===== src/rtl/seqdet_pkg.sv =====
// Shared types and helpers for the parametrised serial pattern detector.
package seqdet_pkg;

  typedef enum logic [0:0] {
    SD_IDLE = 1'b0,
    SD_RUN  = 1'b1
  } sd_state_e;

  localparam int unsigned SEQDET_MASK_W = 32;

  // Low-order mask with the bottom len bits set; callers truncate to their pattern width.
  function automatic logic [SEQDET_MASK_W-1:0] len_mask(input int unsigned len);
    logic [SEQDET_MASK_W-1:0] m;
    m = '0;
    for (int unsigned i = 0; i < SEQDET_MASK_W; i++) begin
      if (i < len) m[i] = 1'b1;
    end
    return m;
  endfunction

endpackage


===== src/rtl/seqdet_sat_counter.sv =====
// Saturating up-counter with synchronous clear; clear wins over increment.
module seqdet_sat_counter #(
  parameter int unsigned CNT_W = 16
) (
  input  logic             clk,
  input  logic             reset,
  input  logic             clr,
  input  logic             inc,
  output logic [CNT_W-1:0] count
);

  localparam logic [CNT_W-1:0] CNT_MAX = '1;

  always_ff @(posedge clk or negedge reset) begin
    if (!reset) begin
      count <= '0;
    end else if (clr) begin
      count <= '0;
    end else if (inc && (count != CNT_MAX)) begin
      count <= count + CNT_W'(1);
    end
  end

endmodule


===== src/rtl/seq_detector_param.sv =====
// Serial bit-pattern detector with runtime pattern/length and overlap selection.
// Optional saturating match counter enabled by defining SEQDET_MATCH_CNT_EN.
module seq_detector_param
  import seqdet_pkg::*;
#(
  parameter  int unsigned PAT_W = 8,
  parameter  int unsigned CNT_W = 16,
  localparam int unsigned LEN_W = $clog2(PAT_W + 1)
) (
  input  logic             clk,
  input  logic             reset,
  input  logic             pat_load,
  input  logic [PAT_W-1:0] pat_in,
  input  logic [LEN_W-1:0] pat_len,
  input  logic             overlap,
  input  logic             in_valid,
  input  logic             in_bit,
  input  logic             cnt_clr,
  output logic             armed,
  output logic             match,
  output logic             cfg_err,
  output logic [CNT_W-1:0] match_cnt
);

  sd_state_e        state_q, state_d;
  logic [PAT_W-1:0] hist_q, hist_d;
  logic [LEN_W-1:0] fill_q, fill_d;
  logic [PAT_W-1:0] pat_q, pat_d;
  logic [LEN_W-1:0] len_q, len_d;
  logic             match_q;
  logic             cfg_err_q, cfg_err_d;
  logic             hit_c;

  logic [PAT_W-1:0] hist_shift_c;
  logic [LEN_W-1:0] fill_inc_c;
  logic [PAT_W-1:0] run_mask_c;
  logic [PAT_W-1:0] load_mask_c;
  logic             len_ok_c;

  assign hist_shift_c = {hist_q[PAT_W-2:0], in_bit};
  assign fill_inc_c   = (fill_q >= LEN_W'(PAT_W)) ? fill_q : fill_q + LEN_W'(1);
  assign run_mask_c   = PAT_W'(len_mask(32'(len_q)));
  assign load_mask_c  = PAT_W'(len_mask(32'(pat_len)));
  assign len_ok_c     = (pat_len != '0) && (pat_len <= LEN_W'(PAT_W));

  always_ff @(posedge clk or negedge reset) begin
    if (!reset) begin
      state_q   <= SD_IDLE;
      hist_q    <= '0;
      fill_q    <= '0;
      pat_q     <= '0;
      len_q     <= '0;
      match_q   <= 1'b0;
      cfg_err_q <= 1'b0;
    end else begin
      state_q   <= state_d;
      hist_q    <= hist_d;
      fill_q    <= fill_d;
      pat_q     <= pat_d;
      len_q     <= len_d;
      match_q   <= hit_c;
      cfg_err_q <= cfg_err_d;
    end
  end

  // Loads take priority over data; an illegal load only raises cfg_err.
  always_comb begin
    state_d   = state_q;
    hist_d    = hist_q;
    fill_d    = fill_q;
    pat_d     = pat_q;
    len_d     = len_q;
    cfg_err_d = 1'b0;
    hit_c     = 1'b0;

    if (pat_load) begin
      if (len_ok_c) begin
        pat_d   = pat_in & load_mask_c;
        len_d   = pat_len;
        hist_d  = '0;
        fill_d  = '0;
        state_d = SD_RUN;
      end else begin
        cfg_err_d = 1'b1;
      end
    end else begin
      case (state_q)
        SD_RUN: begin
          if (in_valid) begin
            hist_d = hist_shift_c;
            fill_d = fill_inc_c;
            if ((fill_inc_c >= len_q) && ((hist_shift_c & run_mask_c) == pat_q)) begin
              hit_c = 1'b1;
              // Non-overlapping mode forces a full refill before the next hit.
              if (!overlap) fill_d = '0;
            end
          end
        end
        default: ;
      endcase
    end
  end

  assign armed   = (state_q == SD_RUN);
  assign match   = match_q;
  assign cfg_err = cfg_err_q;

`ifdef SEQDET_MATCH_CNT_EN
  seqdet_sat_counter #(
    .CNT_W(CNT_W)
  ) u_match_cnt (
    .clk  (clk),
    .reset(reset),
    .clr  (cnt_clr),
    .inc  (hit_c),
    .count(match_cnt)
  );
`else
  logic unused_cnt_clr;
  assign unused_cnt_clr = cnt_clr;
  assign match_cnt      = '0;
`endif

endmodule


===== config.mk =====
export PLATFORM = asap7
export DESIGN_NAME = seq_detector_param
export DESIGN_NICKNAME = d
export VERILOG_FILES = /design/src/rtl/seqdet_pkg.sv /design/src/rtl/seqdet_sat_counter.sv /design/src/rtl/seq_detector_param.sv
export SDC_FILE = /design/constraint.sdc
export NUM_CORES = 1
export LEC_CHECK = 0
export BUFFER_PORTS_ARGS = -buffer_cell BUFx4_ASAP7_75t_R
export CORE_MARGIN = 1
export CORE_UTILIZATION = 51
export CORNER = TC
export CTS_CLUSTER_DIAMETER = 40
export CTS_CLUSTER_SIZE = 14
export DETAILED_ROUTE_END_ITERATION = 16
export PLACE_DENSITY = 0.75
export SYNTH_ARGS = -nofsm -noshare
export SYNTH_HDL_FRONTEND = slang
export SYNTH_SLANG_ARGS = --single-unit

===== constraint.sdc =====
# times in ps, capacitances in fF
create_clock -name clk -period 300 [get_ports clk]
set_input_delay 15 -clock clk [delete_from_list [all_inputs] [get_ports clk]]
set_output_delay 15 -clock clk [all_outputs]
set_load 2 [all_outputs]

==> Word-level counts from Yosys, hierarchy flattened <==
Index checks and enable logic that the tools add are counted.
{ "classes": {"n_addsub": 1, "multipliers": 0, "div": 0, "magnitude_cmp": 19, "eq_ne": 2, "shift": 0, "muxes": 33, "bitwise": 2, "n_reduce_logical": 7} }
{ "op_table": {"columns": ["op", "n"], "rows": [
  ["less-than comparator 3 x 4 -> 1 bit, first input constant", 8],
  ["two-way mux 4 bit", 7],
  ["two-way mux 7 bit", 4],
  ["two-way mux 1 bit", 22],
  ["AND 8 bit", 2],
  ["less-than comparator 1 x 4 -> 1 bit, first input constant", 4],
  ["less-than comparator 2 x 4 -> 1 bit, first input constant", 4],
  ["equality test 8 bit", 1],
  ["adder 4 x 1 -> 4 bit, second input constant", 1],
  [">= comparator 4 bit", 1],
  [">= comparator 4 bit, second input constant", 1],
  ["less-or-equal comparator 4 bit, second input constant", 1],
  ["nonzero test 2 bit", 2],
  ["nonzero test 4 bit", 1],
  ["AND reduction 3 bit", 1],
  ["logical AND 1 bit", 2],
  ["inequality test 2 x 1 -> 1 bit, second input constant", 1],
  ["AND reduction 2 bit", 1]
]} }
{ "word_totals": {"reg_bits": 26, "latch_bits": 0, "mem_bits_rw": 0, "romBits": 0, "inputBits": 19, "word_cells": 71, "n_memories": 0} }

==> Longest topological paths before layout <==
Gate-level depths: netlist of the first run.
{ "depth": {"ltp_word": 9, "depth_mapped": 8} }

==> Worst setup path after synthesis of the first run <==
Ideal clock, no wire load.
{ "synth_timing": {"kind": "register to register", "from": "reg len_q[2]", "to": "reg fill_q[1]", "t_arrival_ps": 319.9, "t_required_ps": 291.4, "path_slack_ps": -28.5, "stages_incl_launch_ff": 9, "path_buffers": 1, "synth_period_minus_slack_ps": 328.5, "path_cell_list": "DFFASRHQNx1 -> BUFx6f -> OA211x2 -> OR3x1 -> AO221x1 -> OR5x1 -> AO221x2 -> AND4x1 -> AO221x2"} }
{ "synth_via": {"elab_chain_cells": 9} }
{ "synth_lines": {"columns": ["element", "line_no", "rtl"], "rows": [
  ["start: declaration", "seq_detector_param.sv:29", "logic [LEN_W-1:0] len_q, len_d;"],
  ["start signal: assignment", "seq_detector_param.sv:60", "len_q <= len_d;"],
  ["less-than comparator 1 x 4 -> 1 bit, or another cell as far along", "seqdet_pkg.sv:16", "if (i < len) m[i] = 1'b1;"],
  ["two-way mux 1 bit", "seqdet_pkg.sv:16", null],
  ["AND 8 bit", "seq_detector_param.sv:92", "if ((fill_inc_c >= len_q) && ((hist_shift_c & run_mask_c) == pat_q)) begin"],
  ["equality test 8 bit", "seq_detector_param.sv:92", null],
  ["logical AND 1 bit *", "seq_detector_param.sv:92", null],
  ["two-way mux 4 bit *", "seq_detector_param.sv:92", null],
  ["two-way mux 4 bit *", "seq_detector_param.sv:89", "if (in_valid) begin"],
  ["two-way mux 4 bit *", "seq_detector_param.sv:87", "case (state_q)"],
  ["two-way mux 4 bit *", "seq_detector_param.sv:76", "if (pat_load) begin"],
  ["end signal: assignment", "seq_detector_param.sv:58", "fill_q <= fill_d;"],
  ["end: declaration", "seq_detector_param.sv:27", "logic [LEN_W-1:0] fill_q, fill_d;"]
]} }
Mark *: on every way between the ends. The rest lies on a longest branch, timed or not. The select of a mux whose other input is x is not followed.
A chain may end at the register's enable or synchronous reset.

==> Final worst setup path of the first run <==
{ "layout_timing": {"from": "reg len_q[3]", "to": "reg fill_q[1]"} }
Same word-level chain as after synthesis.

==> results.toml, run 1 <==
[outcome]
status = "finished with violations"
violations = "negative setup slack"

[critical_path]
reg2reg_slack_ps = -41
worst-path-buf-inv = 1
worstPathArrival_ps = 391
r2r_start = "len_q[3]$_DFFE_PN0P_"
rr_endpoint = "fill_q[1]$_DFFE_PN0P_"
path_class = "register to register"
start_kind = "register"
critPathMaxFanout = 5
path_common_cell = "AO221x2"
cp_slowest_stage_delay_ps = 83
ff2ff_path_depth = 8
critical-path-top-delay-family = "compound AO/OA/AOI/OAI gates"
slowest_stage = "DFFASRHQNx1"
cp-end-kind = "register"
crit_path_cell_trace = "BUFx6f, OR3x1, AO32x1, AO221x1, OR5x1, AO221x2, AND2x4, AO221x2"
cp_data_required_time_ps = 350

[detailed_routing]
viasPerCell = 6.18
drc_errors = 0
routed_wirelength_um = 489
wl_per_cell_um = 1.52
antenna_left = 0
via_count = 1984
dr.pass1.iters = 4
drtIter0Drc = 37

[die]
pin_count = 38
fp.dieW_um = 9.14
start_util_pct = 52.3
core_area_um2 = 49.7
die_area_um2 = 83.5
core.rowCount = 26
die_h_um = 9.14

[cells_and_area]
syn2layout_area_growth_pct = 25.5
fillers = 264
design_area_um2 = 32.6
regArea_um2 = 9.86
instances_no_fill = 321
post-route-util_pct = 65.7
most-common-layout-cells = "DFFASRHQNx1, TIEHIx1, BUFx3"
n_antenna_cell = 0
drive_gt1_share_pct = 34.9
num-nets-final = 290
multi_input_area_um2 = 13.0

[flow_run]
maxCapViolCount = 0

[place]
placed_area_um2 = 31.6
place_inst = 307
dp_hpwl_um = 381
io_buffers = 20
place.gp.congestion = 0.537

[power]
p_switching_uw = 106
ir_worst_vdd_mv = 2.07
clock_power_share_pct = 14.5
internal_power_uw = 172
power.total_uw = 279
comb_power_share_pct = 47.5
seq_power_share_pct = 38.0
power.density_nw_per_um2 = 8540
swShare_pct = 38.1
leakage_nw = 23.3

[timing]
slew_violations = 0
setup-tns-final_ps = -143
setup_viol = 4
rsz0062_at_grt = "yes"
tightest_slew_ps = 113
period_needed_ps = 341
post-route-period-util_pct = 114
hold_violations = 0
relSlewSlack_pct = 64.8
finClkSkew_ps = 4.29
timing.fmax_mhz = 2930
setup_ws_ps = -41.2

[clock_network]
cts.clk_slew.worst_paths_ps = 43
cts_buffers = 3
cts.sinks = 26
htreeDepth = 1
clockRootBuffer = "BUFx2"
clk_path_buf_depth = 2
clock_latency_ps = 50
cts_tree = "done"

[global_route]
grt_pass1_wl_um = 822
grt_usage_pct = 7.37
grt_pass1_vias = 1857
grt_max_degree = 27
grt_remaining_overflow = 0

[logic_synthesis]
synthFlopType = "DFFASRHQNx1"
synth_xor_area_share_pct = 3.08
synth-simple-area-share_pct = 17.7
syn_area_per_cell_um2 = 0.133
synth_cell_type_count = 35
async_flop_share_pct = 100
synth_fa_ha_area_share_pct = 0.505
synth_comb_area_leader = "compound AO/OA/AOI/OAI gates"
ys_warn_count = 1
syn_inst = 196
netlist_area_um2 = 26.0
ys_ff_latch = 26
synth-compound-area-share_pct = 28.8
seq_area_frac_synth_pct = 37.9

[min_path]
min-delay-path-class = "input port to register"
holdPathStages = 3
hold-path-endpoint = "len_q[0]$_DFFE_PN0P_"
min_from = "pat_len[0]"
## cell usage after synthesis (2+ instances only)
library cell | instances | area share [%]
DFFASRHQNx1 | 26 | 38
AO32x1 | 4 | 1.8
OA21x2 | 5 | 2.0
INVx1 | 21 | 3.5
XNOR2x2 | 5 | 3.1
OR4x1 | 2 | 0.79
AO221x2 | 3 | 1.9
OA211x2 | 9 | 4.0
AND3x1 | 7 | 2.4
AND4x1 | 2 | 0.79
AOI21x1 | 3 | 1.3
BUFx2 | 24 | 6.7
AO211x2 | 2 | 1.8
OAI21x1 | 13 | 5.8
NOR2x1 | 8 | 2.7
AND2x2 | 6 | 2.0
NAND2x1 | 6 | 2.0
AO22x1 | 2 | 1.0
OR3x1 | 12 | 4.0
AO21x1 | 20 | 6.7
AOI211x1 | 2 | 1.3
## state kept, by name (all words and copies together) (netlist names)
name and flops:
match 1, hist_q 7, pat_q 8, armed 1, len_q 4, fill_q 4
cfg_err 1
## worst max-delay path by stage
| stage | to | depth (start not counted) | start |
|---|---|---|---|
| after floorplan | fill_q[0]$_DFFE_PN0P_ | 8 | len_q[2]$_DFFE_PN0P_ |
| after global placement | fill_q[0]$_DFFE_PN0P_ | 8 | len_q[3]$_DFFE_PN0P_ |
| after detailed placement | fill_q[0]$_DFFE_PN0P_ | 8 | len_q[3]$_DFFE_PN0P_ |
| after CTS | fill_q[0]$_DFFE_PN0P_ | 8 | len_q[3]$_DFFE_PN0P_ |
| after global routing | fill_q[0]$_DFFE_PN0P_ | 8 | len_q[3]$_DFFE_PN0P_ |
| final | fill_q[1]$_DFFE_PN0P_ | 8 | len_q[3]$_DFFE_PN0P_ |
## power by group through the flow
| stage | sequential [mW] | combinational (mW) | clock [mW] |
|---|---|---|---|
| after floorplan | 0.107 | 0.0992 | 0 |
| after global placement | 0.109 | 0.127 | 0 |
| after detailed placement | 0.109 | 0.128 | 0 |
| after CTS | 0.106 | 0.131 | 0.0411 |
| after global routing | 0.107 | 0.139 | 0.0428 |
| final | 0.106 | 0.132 | 0.0405 |
## through the flow
step / setup WS, ps / hold WS (ps)
global route: -47.1 / 0.162
global placement: -34.1 / 28.9
detailed placement: -38.4 / 29.0
CTS: -42.3 / 0.747
finish: -41.2 / 2.32
floorplan: -23.0 / -6.16
## tightest hold or removal path, cell delays in order
cell and delay, ps:
BUFx4 25, AND3x1 18, AO21x1 17
## area by class of cell
| cell class | count | share of cell area (%) |
|---|---|---|
| Multi-Input combinational cell | 120 | 39.9 |
| Sequential cell | 26 | 30.2 |
| Timing Repair Buffer | 57 | 16.1 |
| Tie cell | 42 | 5.63 |
| Tap cell | 52 | 4.65 |
| Inverter | 21 | 2.82 |
| Clock buffer | 3 | 0.670 |
## metal layers
metal	wire, um	share of wire, %	GRT usage (%)
M5	13	2.7	2.10
M7	0	0	0
M6	0	0	0
M4	46	9.4	2.11
M2	190	39	17.0
M3	238	49	14.6
## what timing repair did
item | 4_1_cts | 5_1_grt
resized for setup | 0 | 0
endpoints found under the setup margin | 4 | 4
hold buffers | 10 | 0
endpoints found under the hold margin | 36 | 0
setup buffers | 0 | 1
pin swaps | 2 | 0
## cells by family (layout without fill, tap and decap cells)
family / count (synthesis) / count (layout)
flip-flops: 26 / 26
adder cells (fa/ha/maj): 1 / 1
buffers and inverters: 48 / 81
XOR/XNOR: 5 / 5
other: 2 / 42
AND/OR/NAND/NOR: 49 / 49
AO/OA/AOI/OAI: 65 / 65
No activity file was read; power rests on OpenSTA's default activity.
==> run 2: changes to the inputs <==
--- a/config.mk
+++ b/config.mk
@@ -12,7 +12,7 @@
 export CTS_CLUSTER_DIAMETER = 40
 export CTS_CLUSTER_SIZE = 14
 export DETAILED_ROUTE_END_ITERATION = 16
-export PLACE_DENSITY = 0.75
+export PLACE_DENSITY = 0.8
 export SYNTH_ARGS = -nofsm -noshare
 export SYNTH_HDL_FRONTEND = slang
 export SYNTH_SLANG_ARGS = --single-unit
==> results.toml, run 2 (same netlist as run 1, synthesis figures left out) <==
[place]
place.gp.congestion = 0.543
dp_hpwl_um = 373
io_buffers = 20
placed_area_um2 = 31.3
dp_slack_ps = -33.5

[min_path]
min-delay-path-class = "input port to register"
holdPathStages = 3

[clock_network]
cts.clk_slew.worst_paths_ps = 43
cts.sinks = 26
cts_buffers = 3
cts_tree = "done"
clock_latency_ps = 50
clockRootBuffer = "BUFx2"
cts_resized = 0
clk_path_buf_depth = 2
htreeDepth = 1

[die]
start_util_pct = 52.3
die_area_um2 = 83.5
core_area_um2 = 49.7
pin_count = 38
die_h_um = 9.14
core.rowCount = 26
fp.dieW_um = 9.14

[timing]
timing.fmax_mhz = 3000
period_needed_ps = 334
finClkSkew_ps = 5.34
setup_ws_ps = -33.7
slew_violations = 0
rsz0062_at_grt = "yes"
hold_violations = 0
relSlewSlack_pct = 65.0
post-route-period-util_pct = 111
tightest_slew_ps = 112
setup_viol = 4
setup-tns-final_ps = -109

[critical_path]
cp_slowest_stage_delay_ps = 75
r2r_start = "len_q[3]$_DFFE_PN0P_"
worst-path-buf-inv = 1
slowest_stage = "DFFASRHQNx1"
cp-end-kind = "register"
path_common_cell = "AO221x2"
cp_data_required_time_ps = 349
path_class = "register to register"
start_kind = "register"
critPathMaxFanout = 7
critical_path.startpoint = "len_q[3]$_DFFE_PN0P_"
cp-endpoint = "fill_q[1]$_DFFE_PN0P_"
critical-path-top-delay-family = "compound AO/OA/AOI/OAI gates"
rr_endpoint = "fill_q[1]$_DFFE_PN0P_"
worstPathArrival_ps = 383
cp.depth = 8
crit_path_cell_trace = "BUFx6f, OR3x1, AO32x1, AO221x1, OR5x1, AO221x2, AND2x4, AO221x2"
ff2ff_path_depth = 8
reg2reg_slack_ps = -34

[flow_run]
maxCapViolCount = 0

[detailed_routing]
wl_per_cell_um = 1.50
drc_errors = 0
viasPerCell = 6.29
routed_wirelength_um = 480
wl_m4_um = 53
drtIter0Drc = 45
antenna_left = 0
dr_wl_m3_um = 228
top_layer_used = "M5"
dr.pass1.iters = 4
via_count = 2013
wl_m2_um = 184

[cells_and_area]
drive_gt1_share_pct = 34.7
design_area_um2 = 32.5
largest_reg_flops = 8
post-route-util_pct = 65.4
syn2layout_area_growth_pct = 25.0
max_flop_register = "pat_q"
top_regs = "pat_q (8), hist_q (7)"
num-nets-final = 289
n_antenna_cell = 0
most-common-layout-cells = "DFFASRHQNx1, TIEHIx1, BUFx3"
fillers = 278

[global_route]
grt_pass1_vias = 1833
grt_pass1_wl_um = 798
grt_remaining_overflow = 0
grt_usage_pct = 7.20
grt_max_degree = 27

[power]
power.density_nw_per_um2 = 8530
power.total_uw = 277
ir_worst_vdd_mv = 2.34
leakage_nw = 22.9

[outcome]
violations = "negative setup slack"
status = "finished with violations"
## run 2: per-stage QoR
step	hold WS [ps]	instances
2_1_floorplan	-6.16	236
3_3_place_gp	28.8	304
3_5_place_dp	29.1	304
4_1_cts	1.36	320
5_1_grt	0.0343	320
6_report	1.71	320
## run 2: power breakdown
group          internal [mW]  switching, mW  total [mW]
sequential            0.0921         0.0129       0.105
clock                 0.0105         0.0293      0.0399
combinational         0.0692         0.0630       0.132
## run 2: worst min-delay path by stage
stage	slack [ps]	end	startpoint
after floorplan	-6	armed$_DFFE_PN0P_	reset
after global placement	29	fill_q[1]$_DFFE_PN0P_	reset
after detailed placement	29	fill_q[1]$_DFFE_PN0P_	reset
after CTS	1	len_q[0]$_DFFE_PN0P_	pat_len[0]
after global routing	0.03	len_q[0]$_DFFE_PN0P_	pat_len[0]
final	2	len_q[0]$_DFFE_PN0P_	pat_len[0]
## run 2: layout make-up
| cell class | count | area (um^2) | share of cell area, % |
|---|---|---|---|
| well taps | 52 | 1.52 | 4.67 |
| inverters | 21 | 0.919 | 2.83 |
| tie cells | 42 | 1.84 | 5.66 |
| flip-flops and latches | 26 | 9.86 | 30.3 |
| clock buffers | 3 | 0.219 | 0.673 |
| multi-input cells | 120 | 13.0 | 40.1 |
| repair buffers | 56 | 5.10 | 15.7 |
## run 2: routing by layer
layer,global-route usage (%),up-vias
M6,0,0
M7,0,-
M3,13.7,147
M5,2.25,0
M4,2.06,13
M2,17.1,1081
M1,-,772
## run 2: worst reg2reg max path: stages, from the launching register on
cell         delay [ps]
DFFASRHQNx1          75
BUFx6f               29
OR3x1                28
AO32x1               30
AO221x1              34
OR5x1                39
AO221x2              44
AND2x4               23
AO221x2              33
## run 2: what timing repair did
item | 4_1_cts | 5_1_grt
pin swaps | 5 | 3
hold buffers | 10 | 0
setup buffers | 3 | 0
endpoints found under the setup margin | 4 | 4
cloned | 0 | 0
endpoints found under the hold margin | 36 | 0
